$ cat config.mk
export PLATFORM = asap7
export DESIGN_NAME = ins_fetch_flat
export DESIGN_NICKNAME = d
export VERILOG_FILES = /design/src/rtl/ins_pkg.sv /design/src/rtl/ins_fetch_if.sv /design/src/rtl/ins_fetch_tmo.sv /design/src/rtl/ins_fetch.sv /design/src/flat_wrapper.sv
export SDC_FILE = /design/constraint.sdc
export NUM_CORES = 1
export LEC_CHECK = 0
export BUFFER_PORTS_ARGS = -buffer_cell BUFx2_ASAP7_75t_R
export CAP_MARGIN = 5
export CORE_MARGIN = 1
export CORE_UTILIZATION = 45
export CORNER = BC
export CTS_BUF_LIST = BUFx4_ASAP7_75t_R
export DETAILED_ROUTE_END_ITERATION = 6
export GPL_ROUTABILITY_DRIVEN = 0
export GPL_TIMING_DRIVEN = 0
export PLACE_DENSITY = 0.86
export SETUP_SLACK_MARGIN = 50.0
export SLEW_MARGIN = 0
export SYNTH_ARGS = -nofsm -noshare
export SYNTH_HDL_FRONTEND = slang
export SYNTH_SLANG_ARGS = --single-unit
$ cat constraint.sdc
# times in ps, capacitances in fF
create_clock -name clk -period 138 [get_ports clk]
set_input_delay 13.8 -clock clk [delete_from_list [all_inputs] [get_ports clk]]
set_output_delay 13.8 -clock clk [all_outputs]
set_load 3 [all_outputs]
$ cat src/rtl/ins_pkg.sv
// Shared widths, FSM encoding and opcode constants for the instruction fetch slice.
package ins_pkg;

  localparam int ADDR_W  = 8;
  localparam int INS_W   = 16;
  localparam int OPC_W   = 4;
  localparam int TMO_CYC = 15;

  typedef enum logic [1:0] {
    IDLE = 2'b00,
    REQ  = 2'b01,
    WAIT = 2'b10,
    HOLD = 2'b11
  } fetch_state_t;

  localparam logic [OPC_W-1:0] OPC_NOP = 4'h0;
  localparam logic [OPC_W-1:0] OPC_LDA = 4'h1;
  localparam logic [OPC_W-1:0] OPC_ADD = 4'h2;
  localparam logic [OPC_W-1:0] OPC_SUB = 4'h3;
  localparam logic [OPC_W-1:0] OPC_STA = 4'h4;
  localparam logic [OPC_W-1:0] OPC_JMP = 4'h5;
  localparam logic [OPC_W-1:0] OPC_HLT = 4'hF;

  function automatic logic [OPC_W-1:0] opc_of(input logic [INS_W-1:0] ins);
    return ins[INS_W-1 -: OPC_W];
  endfunction

endpackage

$ cat src/rtl/ins_fetch_if.sv
// Instruction memory read port: one-cycle request, data returned with a one-cycle rvalid pulse.
interface ins_fetch_if;

  logic                       imem_req;
  logic [ins_pkg::ADDR_W-1:0] imem_addr;
  logic [ins_pkg::INS_W-1:0]  imem_rdata;
  logic                       imem_rvalid;

  modport master (
    output imem_req,
    output imem_addr,
    input  imem_rdata,
    input  imem_rvalid
  );

  modport slave (
    input  imem_req,
    input  imem_addr,
    output imem_rdata,
    output imem_rvalid
  );

endinterface

$ cat src/rtl/ins_fetch_tmo.sv
// Wait-state counter for the fetch WAIT state; hit is raised on the last allowed wait cycle.
// Only instantiated when IF_TIMEOUT_EN is defined.
module ins_fetch_tmo #(
  parameter int TMO_CYC = ins_pkg::TMO_CYC
) (
  input  logic clk,
  input  logic reset,
  input  logic clr,
  input  logic run,
  output logic hit
);

  logic [3:0] cnt;

  assign hit = run && (cnt == 4'(TMO_CYC - 1));

  always_ff @(posedge clk or negedge reset) begin
    if (!reset) begin
      cnt <= '0;
    end else if (clr) begin
      cnt <= '0;
    end else if (run && !hit) begin
      cnt <= cnt + 4'd1;
    end
  end

endmodule

$ cat src/rtl/ins_fetch.sv
// Instruction fetch stage: IDLE->REQ->WAIT->HOLD, latches the memory word into IR and pulses pc_adv.
// Optional wait-state timeout under macro IF_TIMEOUT_EN (fetch_err sticky, IR forced to NOP).
module ins_fetch
  import ins_pkg::*;
(
  input  logic                   clk,
  input  logic                   reset,
  input  logic                   enable,
  input  logic [ADDR_W-1:0]      ins_address,
  ins_fetch_if.master            imem,
  output logic [INS_W-1:0]       ir,
  output logic [OPC_W-1:0]       opcode,
  output logic [INS_W-OPC_W-1:0] operand,
  output logic                   ir_valid,
  input  logic                   ir_ack,
  output logic                   pc_adv,
  output logic                   fetch_err
);

  fetch_state_t state;
  logic         start;
  logic         rd_take;
  logic         tmo_hit;
  logic         tmo_take;

  assign opcode  = opc_of(ir);
  assign operand = ir[INS_W-OPC_W-1:0];

  assign start   = (state == IDLE) && enable && !ir_valid;
  // A response arriving while the request is still on the bus is accepted the same as in WAIT.
  assign rd_take = imem.imem_rvalid && ((state == REQ) || (state == WAIT));

`ifdef IF_TIMEOUT_EN
  ins_fetch_tmo #(.TMO_CYC(TMO_CYC)) u_tmo (
    .clk   (clk),
    .reset (reset),
    .clr   (start),
    .run   (state == WAIT),
    .hit   (tmo_hit)
  );

  always_ff @(posedge clk or negedge reset) begin
    if (!reset) begin
      fetch_err <= 1'b0;
    end else if (tmo_take) begin
      fetch_err <= 1'b1;
    end
  end
`else
  assign tmo_hit   = 1'b0;
  assign fetch_err = 1'b0;
`endif

  assign tmo_take = (state == WAIT) && !imem.imem_rvalid && tmo_hit;

  always_ff @(posedge clk or negedge reset) begin
    if (!reset) begin
      state          <= IDLE;
      imem.imem_req  <= 1'b0;
      imem.imem_addr <= '0;
      ir             <= '0;
      ir_valid       <= 1'b0;
      pc_adv         <= 1'b0;
    end else begin
      pc_adv <= 1'b0;
      case (state)
        IDLE: begin
          if (start) begin
            imem.imem_addr <= ins_address;
            imem.imem_req  <= 1'b1;
            state          <= REQ;
          end
        end
        REQ: begin
          imem.imem_req <= 1'b0;
          if (rd_take) begin
            ir       <= imem.imem_rdata;
            ir_valid <= 1'b1;
            pc_adv   <= 1'b1;
            state    <= HOLD;
          end else begin
            state <= WAIT;
          end
        end
        WAIT: begin
          if (rd_take) begin
            ir       <= imem.imem_rdata;
            ir_valid <= 1'b1;
            pc_adv   <= 1'b1;
            state    <= HOLD;
          end else if (tmo_take) begin
            // Timed-out fetch hands the control unit a NOP without advancing the PC.
            ir       <= {OPC_NOP, {(INS_W-OPC_W){1'b0}}};
            ir_valid <= 1'b1;
            state    <= HOLD;
          end
        end
        HOLD: begin
          if (ir_ack) begin
            ir_valid <= 1'b0;
            state    <= IDLE;
          end
        end
        default: state <= IDLE;
      endcase
    end
  end

endmodule

$ cat src/flat_wrapper.sv
// flat-port wrapper written by rule: the top's interface ports become plain ports
module ins_fetch_flat import ins_pkg::*;
  (clk, reset, enable, ins_address, ir, opcode, operand, ir_valid, ir_ack, pc_adv, fetch_err, imem_imem_req, imem_imem_addr, imem_imem_rdata, imem_imem_rvalid);
  ins_fetch_if imem_i ();
  input  logic clk;
  input  logic reset;
  input  logic enable;
  input  logic [ADDR_W-1:0] ins_address;
  output logic [INS_W-1:0] ir;
  output logic [OPC_W-1:0] opcode;
  output logic [INS_W-OPC_W-1:0] operand;
  output logic ir_valid;
  input  logic ir_ack;
  output logic pc_adv;
  output logic fetch_err;
  output wire logic [$bits(imem_i.imem_req)-1:0] imem_imem_req;
  output wire logic [$bits(imem_i.imem_addr)-1:0] imem_imem_addr;
  input wire logic [$bits(imem_i.imem_rdata)-1:0] imem_imem_rdata;
  input wire logic [$bits(imem_i.imem_rvalid)-1:0] imem_imem_rvalid;
  assign imem_imem_req = imem_i.imem_req;
  assign imem_imem_addr = imem_i.imem_addr;
  assign imem_i.imem_rdata = imem_imem_rdata;
  assign imem_i.imem_rvalid = imem_imem_rvalid;
  ins_fetch u_core (.clk(clk), .reset(reset), .enable(enable), .ins_address(ins_address), .imem(imem_i), .ir(ir), .opcode(opcode), .operand(operand), .ir_valid(ir_valid), .ir_ack(ir_ack), .pc_adv(pc_adv), .fetch_err(fetch_err));
endmodule
==> metrics.md, run 1 <==
| Metric | Value |
|---|---|
| Status | `finished with violations` |
| Failing checks | `setup timing` |
| Design area | `38.3 µm²` |
| Slew Limit Fails | `0` |
| Final nets | `352` |
| # IOs | `73` |
| Dpl cell area | `28.5 µm²` |
| First-pass GRT wire length | `939 µm` |
| Drt drc | `0` |
| Area Growth Syn to Fin | `86.1%` |
| Crit end category | `flip-flop` |
| Critical-path cell list | `BUFx6f -> XOR2x2 -> BUFx6f -> AND3x1 -> AO21x2` |
| RSZ-0062 raised after global routing | `yes` |
| Arrival @ worst endpoint | `186 ps` |
| FF+latch count, synth | `29` |
| Hold Path Depth | `3` |
| GRT busiest layer | `M3` |
| Period utilisation layout | `1.15` |
| M4 usage | `0.0306` |
| Synthesized cell area | `20.6 µm²` |
| Most used cell, CP | `BUFx6f` |
| WP data required | `164 ps` |
| Grt ovf | `0` |
| Num rows | `24` |
| Pin count of the biggest net entering global routing | `30` |
| Worst Hold Class | `in -> reg` |
| # clock sinks | `29` |
| Critical path startpoint category | `flip-flop` |
| M2 GRT Util | `0.184` |
| Syn avg cell area | `0.137 µm²` |
| Routed len/inst | `1.80 µm` |
| Register area share after synthesis | `0.534` |
| Share of cells above drive strength 1 | `0.641` |
| Synth warnings | `1` |
| R2r worst-path depth | `5` |
| Routed WL | `669 µm` |
| Max Cap Viol | `0` |
| Detailed Routing Iterations Pass 1 | `2` |
| Clock Skew | `1.60 ps` |
| Total track usage | `0.0993` |
| Vias in the first global route | `1969` |
| Antenna fix cells | `0` |
| H-tree depth | `2` |
| Peak VDD IR | `0.0137 V` |
| Synth Instances | `150` |
| Distinct cells, synth | `22` |
| Worst rel slew slack | `0.706` |
| Max Freq | `6.28 GHz` |
| ANT nets after route | `0` |
| Clk buf depth | `2` |
| Die Y | `8.76 µm` |
| CTS Buf Count | `5` |
| Die area | `76.8 µm²` |
| Minimum clock period | `159 ps` |
| Clk root buf | `BUFx4` |
| CTS clk-pin slew, worst paths | `14 ps` |
| Via-to-Cell Ratio | `5.64` |
| Final setup violation count | `27` |
| Delay of the slowest critical-path stage | `43 ps` |
| Total number of vias | `2094` |
| Placeable Area | `43.4 µm²` |
| Fin worst setup slack | `-21.4 ps` |
| Critical setup path kind | `reg -> reg` |
| CTS tree | `done` |
| Cells after DPL | `297` |
| Pleak | `22.2 nW` |
| Crit-path max FO | `5` |
| M3 Use GR | `0.216` |
| Critical-path top delay cell | `DFFASRHQNx1` |
| Worst-Margin Slew | `94.2 ps` |
| Post-DP HPWL | `318 µm` |
| Port Buffers | `71` |
| Final cell count without fillers | `371` |
| Final-report hold violation count | `0` |
| Initial Util | `0.474` |
| Die Wd | `8.76 µm` |
| Power Density | `75100 nW/µm²` |
| Skew-Pair Late Insertion Delay | `39 ps` |
| Initial DRC count | `25` |
| Final hold slack | `1.40 ps` |
stage by stage:
step	setup TNS [ps]	utilization	setup slack, ps	power (mW)
6_report	-394	0.882	-21.4	2.88
5_1_grt	-461	0.882	-23.8	2.94
4_1_cts	-282	0.848	-15.6	2.68
3_5_place_dp	-438	0.657	-30.2	1.88
3_3_place_gp	-424	0.657	-29.5	1.87
2_1_floorplan	-209	-	-17.7	1.53
repair_timing:
action | in CTS | in global routing
endpoints found under the hold margin | 53 | 4
hold buffers | 33 | 2
setup buffers | 21 | 8
pin swaps | 16 | 7
cloned | 3 | 0
endpoints found under the setup margin | 72 | 72
gates resized for setup | 123 | 16
metal layers:
layer | vias up | wire length, µm
M2 | 1101 | 201
M3 | 178 | 358
M4 | 56 | 61
M1 | 759 | -
M6 | 0 | 0
M5 | 0 | 48
M7 | - | 0
cell usage in the layout (no fill, tap or decap), types with 9 or more instances in the layout:
master,count
TIEHIx1,29
INVx2,17
AO21x1,18
DFFASRHQNx1,29
AND3x1,16
BUFx3,49
AO21x2,9
INVx1,15
BUFx2,66
BUFx6f,46
state kept, by name, summed over array words and instances (netlist names):
| register | cells |
|---|---|
| u_core.imem.imem_addr | 8 |
| u_core.imem.imem_req | 1 |
| u_core.ir | 16 |
| u_core.ir_valid | 1 |
| u_core.pc_adv | 1 |
| u_core.state | 2 |
path summary, 6_finish.rpt:
kind                                  from         endpoint  slack (ps)
setup / recovery           u_core.state[1]     u_core.ir[6]         -21
hold / removal                      enable  u_core.state[0]           1
hold reg to reg               u_core.ir[1]     u_core.ir[1]          52
setup reg to reg           u_core.state[1]     u_core.ir[6]         -21
min in group asynchronous            reset     u_core.ir[7]           9
max in group asynchronous            reset     u_core.ir[6]         107
synthesized netlist by cell type, drive strengths merged:
cell | n | area share
INV | 31 | 0.066
DFFASRHQN | 29 | 0.53
AO21 | 27 | 0.12
BUF | 24 | 0.10
AND3 | 16 | 0.068
NOR2 | 8 | 0.034
AND2 | 2 | 0.0085
AND4 | 2 | 0.011
NAND2 | 2 | 0.011
OR2 | 2 | 0.0099
OR3 | 2 | 0.0092
OA21 | 1 | 0.0050
OA22 | 1 | 0.0071
TIEHI | 1 | 0.0021
TIELO | 1 | 0.0021
XOR2 | 1 | 0.0078
where the power goes:
group / internal [mW] / switching (mW) / leakage [nW]
registers: 0.549 / 0.0916 / 3.36
clock network: 0.106 / 0.104 / 0.489
logic: 1.19 / 0.833 / 18.3
cell type report:
cell class	instances	area (µm²)
buffer	24	2.46
clock buffer	6	0.612
clock inverter	1	0.0583
fill	155	5.10
inverter	31	1.59
multi-input combinational	64	6.25
sequential	29	11.0
tap	48	1.40
tie	30	1.31
timing repair buffer	138	13.6
critical path: cells and delay by family (launching register included):
kind	cells	cell delay (ps)
buffers and inverters	2	35
AO/OA/AOI/OAI	1	13
flip-flops	1	43
AND/OR/NAND/NOR	1	19
XOR/XNOR	1	35
logic make-up (layout without fill, tap and decap cells):
| logic type | count (synthesis) | count (layout) | share of synthesized area |
|---|---|---|---|
| AO/OA/AOI/OAI | 29 | 29 | 0.133 |
| XOR/XNOR | 1 | 1 | 0.00780 |
| buffers and inverters | 55 | 200 | 0.169 |
| flip-flops | 29 | 29 | 0.534 |
| other | 2 | 30 | 0.00425 |
| AND/OR/NAND/NOR | 34 | 34 | 0.152 |
Note: power is estimated with default switching activity, not from simulation.
==> run 2: changes to the inputs <==
--- a/config.mk
+++ b/config.mk
@@ -8,13 +8,14 @@
 export BUFFER_PORTS_ARGS = -buffer_cell BUFx2_ASAP7_75t_R
 export CAP_MARGIN = 5
 export CORE_MARGIN = 1
-export CORE_UTILIZATION = 45
+export CORE_UTILIZATION = 50
 export CORNER = BC
 export CTS_BUF_LIST = BUFx4_ASAP7_75t_R
+export CTS_CLUSTER_SIZE = 10
 export DETAILED_ROUTE_END_ITERATION = 6
 export GPL_ROUTABILITY_DRIVEN = 0
 export GPL_TIMING_DRIVEN = 0
-export PLACE_DENSITY = 0.86
+export PLACE_DENSITY = 0.9
 export SETUP_SLACK_MARGIN = 50.0
 export SLEW_MARGIN = 0
 export SYNTH_ARGS = -nofsm -noshare
==> constraint.sdc (replaced) <==
# times in ps, capacitances in fF
create_clock -name clk -period 170 [get_ports clk]
set_input_delay 17 -clock clk [delete_from_list [all_inputs] [get_ports clk]]
set_output_delay 17 -clock clk [all_outputs]
set_load 3 [all_outputs]
==> run 2 against run 1 <==
  * The flow now finishes without violations
  * Register-to-register slack better by 33 ps
  * Clock skew shrank 0.46 ps
  * Clock-buffer cell count did not move
  * Clock power is 12% lower
  * First-iteration DRC count fell by 52%
  * Non-clock buffer count down 5
  * Final area down 0.30%
  * Sequential share of layout area increased by 0.088 points
  * Total power decreased by 17%
  * Critical path depth stayed put
  * Largest power group unchanged
==> metrics.md, run 2 (synthesis results as in run 1) <==
| Metric | Value |
|---|---|
| Status | `finished, final reports clean` |
| Power share of the clock group | `0.077 (+0.004)` |
| Num rows | `23 (-4.2%)` |
| Peak VDD IR | `0.0224 V (+64%)` |
| Worst slack at placement | `3.56 ps (+33.7 ps)` |
| P_sw | `0.888 mW (-14%)` |
| CTS Buf Count | `5 (unchanged)` |
| Clk buf depth | `2 (unchanged)` |
| Pleak | `22.3 nW (+0.49%)` |
| Clk root buf | `BUFx4` |
| Crit-path max FO | `5 (unchanged)` |
| Routed len/inst | `2.23 µm (+24%)` |
| Skew-Pair Late Insertion Delay | `39 ps (about the same)` |
| Sequential group share of total power | `0.222 (about the same)` |
| Design area | `38.2 µm² (-0.30%)` |
| Drt drc | `0 (unchanged)` |
| WP data required | `198 ps (+33 ps)` |
| Flop-to-flop setup slack | `12 ps (+33 ps)` |
| Final nets | `347 (-1.4%)` |
| Final-report hold violation count | `0 (unchanged)` |
| R2r worst-path depth | `5 (unchanged)` |
| Commonest non-fill, non-tap cell in the layout | `BUFx2` |
| Total number of vias | `2223 (+6.2%)` |
| Biggest regs | `u_core.ir (16), u_core.imem.imem_addr (8), u_core.state (2)` |
| Initial DRC count | `12 (-52%)` |
| Max Freq | `6.32 GHz (+0.64%)` |
| Logic pwr share | `0.701 (-0.003)` |
| # clock sinks | `29 (unchanged)` |
| Crit Reg-Reg Endpoint | `u_core.ir[13]` |
| Most used cell, CP | `BUFx6f` |
| Area of the multi-input gates | `6.37 µm² (+1.9%)` |
| Share of cells above drive strength 1 | `0.646 (+0.00490)` |
| Critical setup path kind | `reg -> reg` |
| Arrival @ worst endpoint | `186 ps (about the same)` |
| Critical-path top delay cell | `DFFASRHQNx1` |
| Die Y | `8.41 µm (-4.0%)` |
| Total track usage | `0.115 (+0.0157)` |
| Dpl cell area | `28.4 µm² (-0.20%)` |
| Most frequent cells in the layout | `BUFx2, BUFx3, BUFx6f` |
| FILL cells | `68 (-56%)` |
| Antenna fix cells | `0 (unchanged)` |
| Worst Hold Class | `in -> async` |
| Largest reg by FF count | `u_core.ir` |
| Delay of the slowest critical-path stage | `46 ps (+3 ps)` |
| RSZ-0062 raised after global routing | `yes` |
| Final setup violation count | `0 (-100%)` |
| Routed wl M3 | `449 µm (+25%)` |
| ANT nets after route | `0 (unchanged)` |
| Critical-path cell list | `BUFx6f -> XOR2x2 -> BUFx6f -> AND3x1 -> AO21x2` |
| Max FFs per register | `16 (unchanged)` |
| Die area | `70.8 µm² (-7.8%)` |
| Setup TNS | `0 ps (+394 ps)` |
| Minimum clock period | `158 ps (-1.01 ps)` |
| Post-DP HPWL | `333 µm (+4.6%)` |
| Slew Limit Fails | `0 (unchanged)` |
| Routed WL | `814 µm (+22%)` |
| Worst rel slew slack | `0.689 (-0.0170)` |
| Worst-Margin Slew | `99.6 ps (+5.43 ps)` |
| H-tree depth | `2 (unchanged)` |
| Placeable Area | `39.6 µm² (-8.8%)` |
| Vias in the first global route | `1994 (+1.3%)` |
| Grt ovf | `0 (unchanged)` |
| Via-to-Cell Ratio | `6.09 (+7.9%)` |
| Wl on M2 | `202 µm (+0.50%)` |
| Port Buffers | `71 (unchanged)` |
| M4 wire length | `105 µm (+72%)` |
| Max Cap Viol | `0 (unchanged)` |
| Initial Util | `0.520 (+0.0458)` |
| Stages on the worst setup path | `5 (unchanged)` |
| Sequential cell area | `11.0 µm² (unchanged)` |
| Power Density | `62700 nW/µm² (-17%)` |
| CTS clk-pin slew, worst paths | `14 ps (about the same)` |
| Sw frac | `0.371 (+0.0133)` |
| Int Pwr | `1.51 mW (-19%)` |
| # IOs | `73 (unchanged)` |
| Critical path startpoint category | `flip-flop` |
| Die Wd | `8.41 µm (-4.0%)` |
| Clock Skew | `1.14 ps (-0.461 ps)` |
| CTS tree | `done` |
| Pin count of the biggest net entering global routing | `30 (unchanged)` |
| Period utilisation layout | `0.931 (-0.223)` |
| Utilization after layout | `0.965 (+0.0822)` |
| First-pass GRT wire length | `987 µm (+5.1%)` |
| Crit end category | `flip-flop` |
| Fin worst setup slack | `11.7 ps (+33.0 ps)` |
| CP Buf/Inv Count | `2 (unchanged)` |
| Area Growth Syn to Fin | `85.5%` |
| CP delay by family, top | `flip-flops` |
| RR Startpoint | `u_core.state[1]` |
| Detailed Routing Iterations Pass 1 | `4 (+2)` |
## run 2: cell count changes in the layout (fill, tap and decap cells not counted), sizes merged
| cell | before | now |
|---|---|---|
| BUF | 168 | 163 |
| INV | 32 | 33 |
## run 2: layout make-up
cell class                      instances  share of cell area
Buffer                                 24              0.0646
Clock buffer                            6              0.0160
Clock inverter                          2             0.00344
Inverter                               31              0.0420
Multi-Input combinational cell         64               0.167
Sequential cell                        29               0.288
Tap cell                               46              0.0351
Tie cell                               30              0.0344
Timing Repair Buffer                  133               0.350
## run 2: power groups by stage
stage	registers [mW]	clock network, mW	logic (mW)
floorplan	0.513	0	0.731
global placement	0.518	0	0.994
detailed placement	0.522	0	1.00
CTS	0.511	0.180	1.47
global route	0.534	0.190	1.71
finish	0.531	0.185	1.68
## run 2: worst max-delay path by stage
stage | startpoint | end | slack (ps)
floorplan | u_core.state[0] | u_core.ir[10] | 14
global placement | u_core.state[0] | u_core.ir[11] | 4
detailed placement | u_core.state[0] | u_core.ir[11] | 4
CTS | u_core.state[1] | u_core.ir[15] | 19
global route | u_core.state[1] | u_core.ir[13] | 8
finish | u_core.state[1] | u_core.ir[13] | 12
## run 2: worst reg2reg max path: cells and delay by family (launching register included)
family	cells	stage delay (ps)
AOI/OAI and AO/OA	1	13
xor gates and xnor gates	1	33
buffers and inverters	2	35
DFF	1	46
and+or+nand+nor	1	20
## run 2: timing repair
action                     CTS  global route
hold endpoints to repair    52             3
cloned                       3             0
setup buffers               22             8
setup endpoints to repair   71            72
resized for setup          113            26
hold buffers                26             3
pin swaps                   14             1
## run 2: through the flow
step           cells  hold slack [ps]  total power, mW
2_1_floorplan    178           0.0965             1.24
3_3_place_gp     295             30.9             1.51
3_5_place_dp     295             31.3             1.53
4_1_cts          354            0.387             2.16
5_1_grt          365            0.868             2.43
6_report         365            0.576             2.39
## run 2: per-layer routing
layer	share of wire	track usage	vias up
M1	-	-	750
M2	0.25	0.205	1144
M3	0.55	0.268	260
M4	0.13	0.0402	69
M5	0.069	0.0441	0
M6	0	0	0
M7	0	0	-
==> run 3: changes to the inputs <==
--- a/config.mk
+++ b/config.mk
@@ -15,7 +15,7 @@
 export DETAILED_ROUTE_END_ITERATION = 6
 export GPL_ROUTABILITY_DRIVEN = 0
 export GPL_TIMING_DRIVEN = 0
-export PLACE_DENSITY = 0.9
+export PLACE_DENSITY = 0.84
 export SETUP_SLACK_MARGIN = 50.0
 export SLEW_MARGIN = 0
 export SYNTH_ARGS = -nofsm -noshare
==> run 3 against run 2 <==
  * Fmax shrank 3.1%
  * Sequential power is essentially flat
  * The run now ends with hold timing unresolved
  * First-iteration DRC count grew to 2.7 times the previous value
  * Hold slack lost 0.99 ps
  * Global-route usage shrank 0.077 points
  * Clock power is essentially flat
  * Worst setup slack lost 5.1 ps
==> metrics.md, run 3 (synthesis results as in run 1) <==
| Metric | Value |
|---|---|
| Status | `finished with violations` |
| Failing checks | `hold timing` |
| Worst-Margin Slew | `95.3 ps (-4.30 ps)` |
| RSZ-0062 raised after global routing | `yes` |
| Port Buffers | `71 (unchanged)` |
| Worst Hold Class | `in -> reg` |
| Max FFs per register | `16 (unchanged)` |
| P_sw | `0.889 mW (about the same)` |
| Int Pwr | `1.51 mW (about the same)` |
| Wl on M2 | `217 µm (+7.4%)` |
| H-tree depth | `2 (unchanged)` |
| Pin count of the biggest net entering global routing | `30 (unchanged)` |
| Vias in the first global route | `1983 (-0.55%)` |
| Post-DP HPWL | `326 µm (-2.0%)` |
| Clk root buf | `BUFx4` |
| Placeable Area | `39.6 µm² (unchanged)` |
| Final setup violation count | `0 (unchanged)` |
| Share of cells above drive strength 1 | `0.639 (-0.00679)` |
| Total number of vias | `2180 (-1.9%)` |
| Die area | `70.8 µm² (unchanged)` |
| Clock Skew | `1.41 ps (+0.273 ps)` |
| Period utilisation layout | `0.961 (+0.0301)` |
| Max Freq | `6.12 GHz (-3.1%)` |
| Power share of the clock group | `0.077 (about the same)` |
| Crit end category | `flip-flop` |
| Worst rel slew slack | `0.702 (+0.0135)` |
| Num rows | `23 (unchanged)` |
| Sw frac | `0.371 (about the same)` |
| Minimum clock period | `163 ps (+5.11 ps)` |
| CTS Buf Count | `5 (unchanged)` |
| Die Wd | `8.41 µm (unchanged)` |
| Critical setup path kind | `reg -> reg` |
| Power Density | `63600 nW/µm² (+1.4%)` |
| Antenna fix cells | `0 (unchanged)` |
| CTS clk-pin slew, worst paths | `16 ps (+2 ps)` |
| CTS tree | `done` |
| Routed len/inst | `2.26 µm (+1.3%)` |
| Utilization after layout | `0.952 (-0.0125)` |
| Pleak | `21.9 nW (-1.5%)` |
| Grt ovf | `0 (unchanged)` |
| Initial DRC count | `32 (+20)` |
| Arrival @ worst endpoint | `192 ps (+6 ps)` |
| FILL cells | `82 (+21%)` |
| DR top layer | `M5` |
| First-pass GRT wire length | `962 µm (-2.5%)` |
| Most frequent cells in the layout | `BUFx2, BUFx3, BUFx6f` |
| Die Y | `8.41 µm (unchanged)` |
| Routed WL | `811 µm (-0.37%)` |
| WP data required | `198 ps (about the same)` |
| Biggest regs | `u_core.ir (16), u_core.imem.imem_addr (8), u_core.state (2)` |
| Crit-path max FO | `8 (+3)` |
| Total track usage | `0.114 (-0.000768)` |
| M4 wire length | `105 µm (unchanged)` |
| Sequential group share of total power | `0.221 (about the same)` |
| Logic pwr share | `0.702 (about the same)` |
| Final-report hold violation count | `2 (+2)` |
| Detailed Routing Iterations Pass 1 | `4 (unchanged)` |
| Via-to-Cell Ratio | `6.07 (-0.30%)` |
| Max Cap Viol | `0 (unchanged)` |
| Clk buf depth | `2 (unchanged)` |
| ANT nets after route | `0 (unchanged)` |
| Drt drc | `0 (unchanged)` |
| Skew-Pair Late Insertion Delay | `40 ps (about the same)` |
| # IOs | `73 (unchanged)` |
| Setup TNS | `0 ps (unchanged)` |
| Final nets | `341 (-1.7%)` |
| Peak VDD IR | `0.0223 V (-0.48%)` |
| Final hold slack | `-0.414 ps (-0.990 ps)` |
| Routed wl M3 | `415 µm (-7.6%)` |
| Largest reg by FF count | `u_core.ir` |
| Initial Util | `0.520 (unchanged)` |
| Slew Limit Fails | `0 (unchanged)` |
| Critical path startpoint category | `flip-flop` |
| # clock sinks | `29 (unchanged)` |
| Area Growth Syn to Fin | `83.1%` |
## run 3: cell types whose count changed in the layout (fill, tap and decap cells not counted), sizes merged
cell	before	now
BUF	163	157
## run 3: metal layers
layer / track usage / vias to the layer above
M2: 0.196 / 1129
M1: - / 738
M6: 0 / 0
M3: 0.265 / 248
M5: 0.0624 / 0
M4: 0.0312 / 65
M7: 0 / -
## run 3: stage by stage
step / setup WS (ps) / power [mW] / instances / hold slack (ps) / cell area (µm²)
after floorplan: 14.3 / 1.24 / 178 / 0.0965 / 21.9
after global placement: 4.54 / 1.51 / 295 / 31.6 / 28.4
after detailed placement: 4.22 / 1.52 / 295 / 31.6 / 28.4
after CTS: 14.8 / 2.15 / 347 / 0.0136 / 35.7
after global routing: 4.72 / 2.43 / 359 / -1.30 / 37.7
final: 6.55 / 2.39 / 359 / -0.414 / 37.7
## run 3: worst paths after layout
check | startpoint | to | slack (ps) | cells after the start
min | ins_address[4] | u_core.imem.imem_addr[4] | -0.4 | 3
min in group asynchronous | reset | u_core.imem.imem_addr[1] | 0.02 | 2
max | u_core.state[1] | u_core.ir[13] | 7 | 5
max reg2reg | u_core.state[1] | u_core.ir[13] | 7 | 5
min reg2reg | u_core.ir[0] | u_core.ir[0] | 52 | 2
max in group asynchronous | reset | u_core.imem.imem_addr[7] | 149 | 2
## run 3: area by class of cell
type                       count  area [µm²]  area share
buffer                        24        2.46      0.0654
clock inverter                 2       0.117     0.00310
inverter                      31        1.62      0.0430
timing repair buffer         127        12.8       0.341
clock buffer                   6       0.612      0.0163
sequential                    29        11.0       0.292
multi-input combinational     64        6.37       0.169
tap                           46        1.34      0.0356
tie                           30        1.31      0.0348
## run 3: power by group through the flow
stage	logic (mW)	registers, mW	clock network (mW)
3_5_place_dp	1.00	0.520	0
5_1_grt	1.71	0.532	0.190
6_report	1.68	0.529	0.185
2_1_floorplan	0.731	0.513	0
3_3_place_gp	0.997	0.517	0
4_1_cts	1.47	0.509	0.176
## run 3: worst max-delay path, cell delays in order (launching register included)
cell and delay (ps):
DFFASRHQNx1 44, BUFx6f 16, XOR2x2 35, BUFx6f 19
AND3x1 21, AO21x2 15
## run 3: repair_timing
item	CTS	global route
resized for setup	114	25
hold buffers	19	2
pin swaps	14	11
setup buffers	22	10
endpoints found under the setup margin	70	72
endpoints found under the hold margin	47	2
gates cloned	3	0
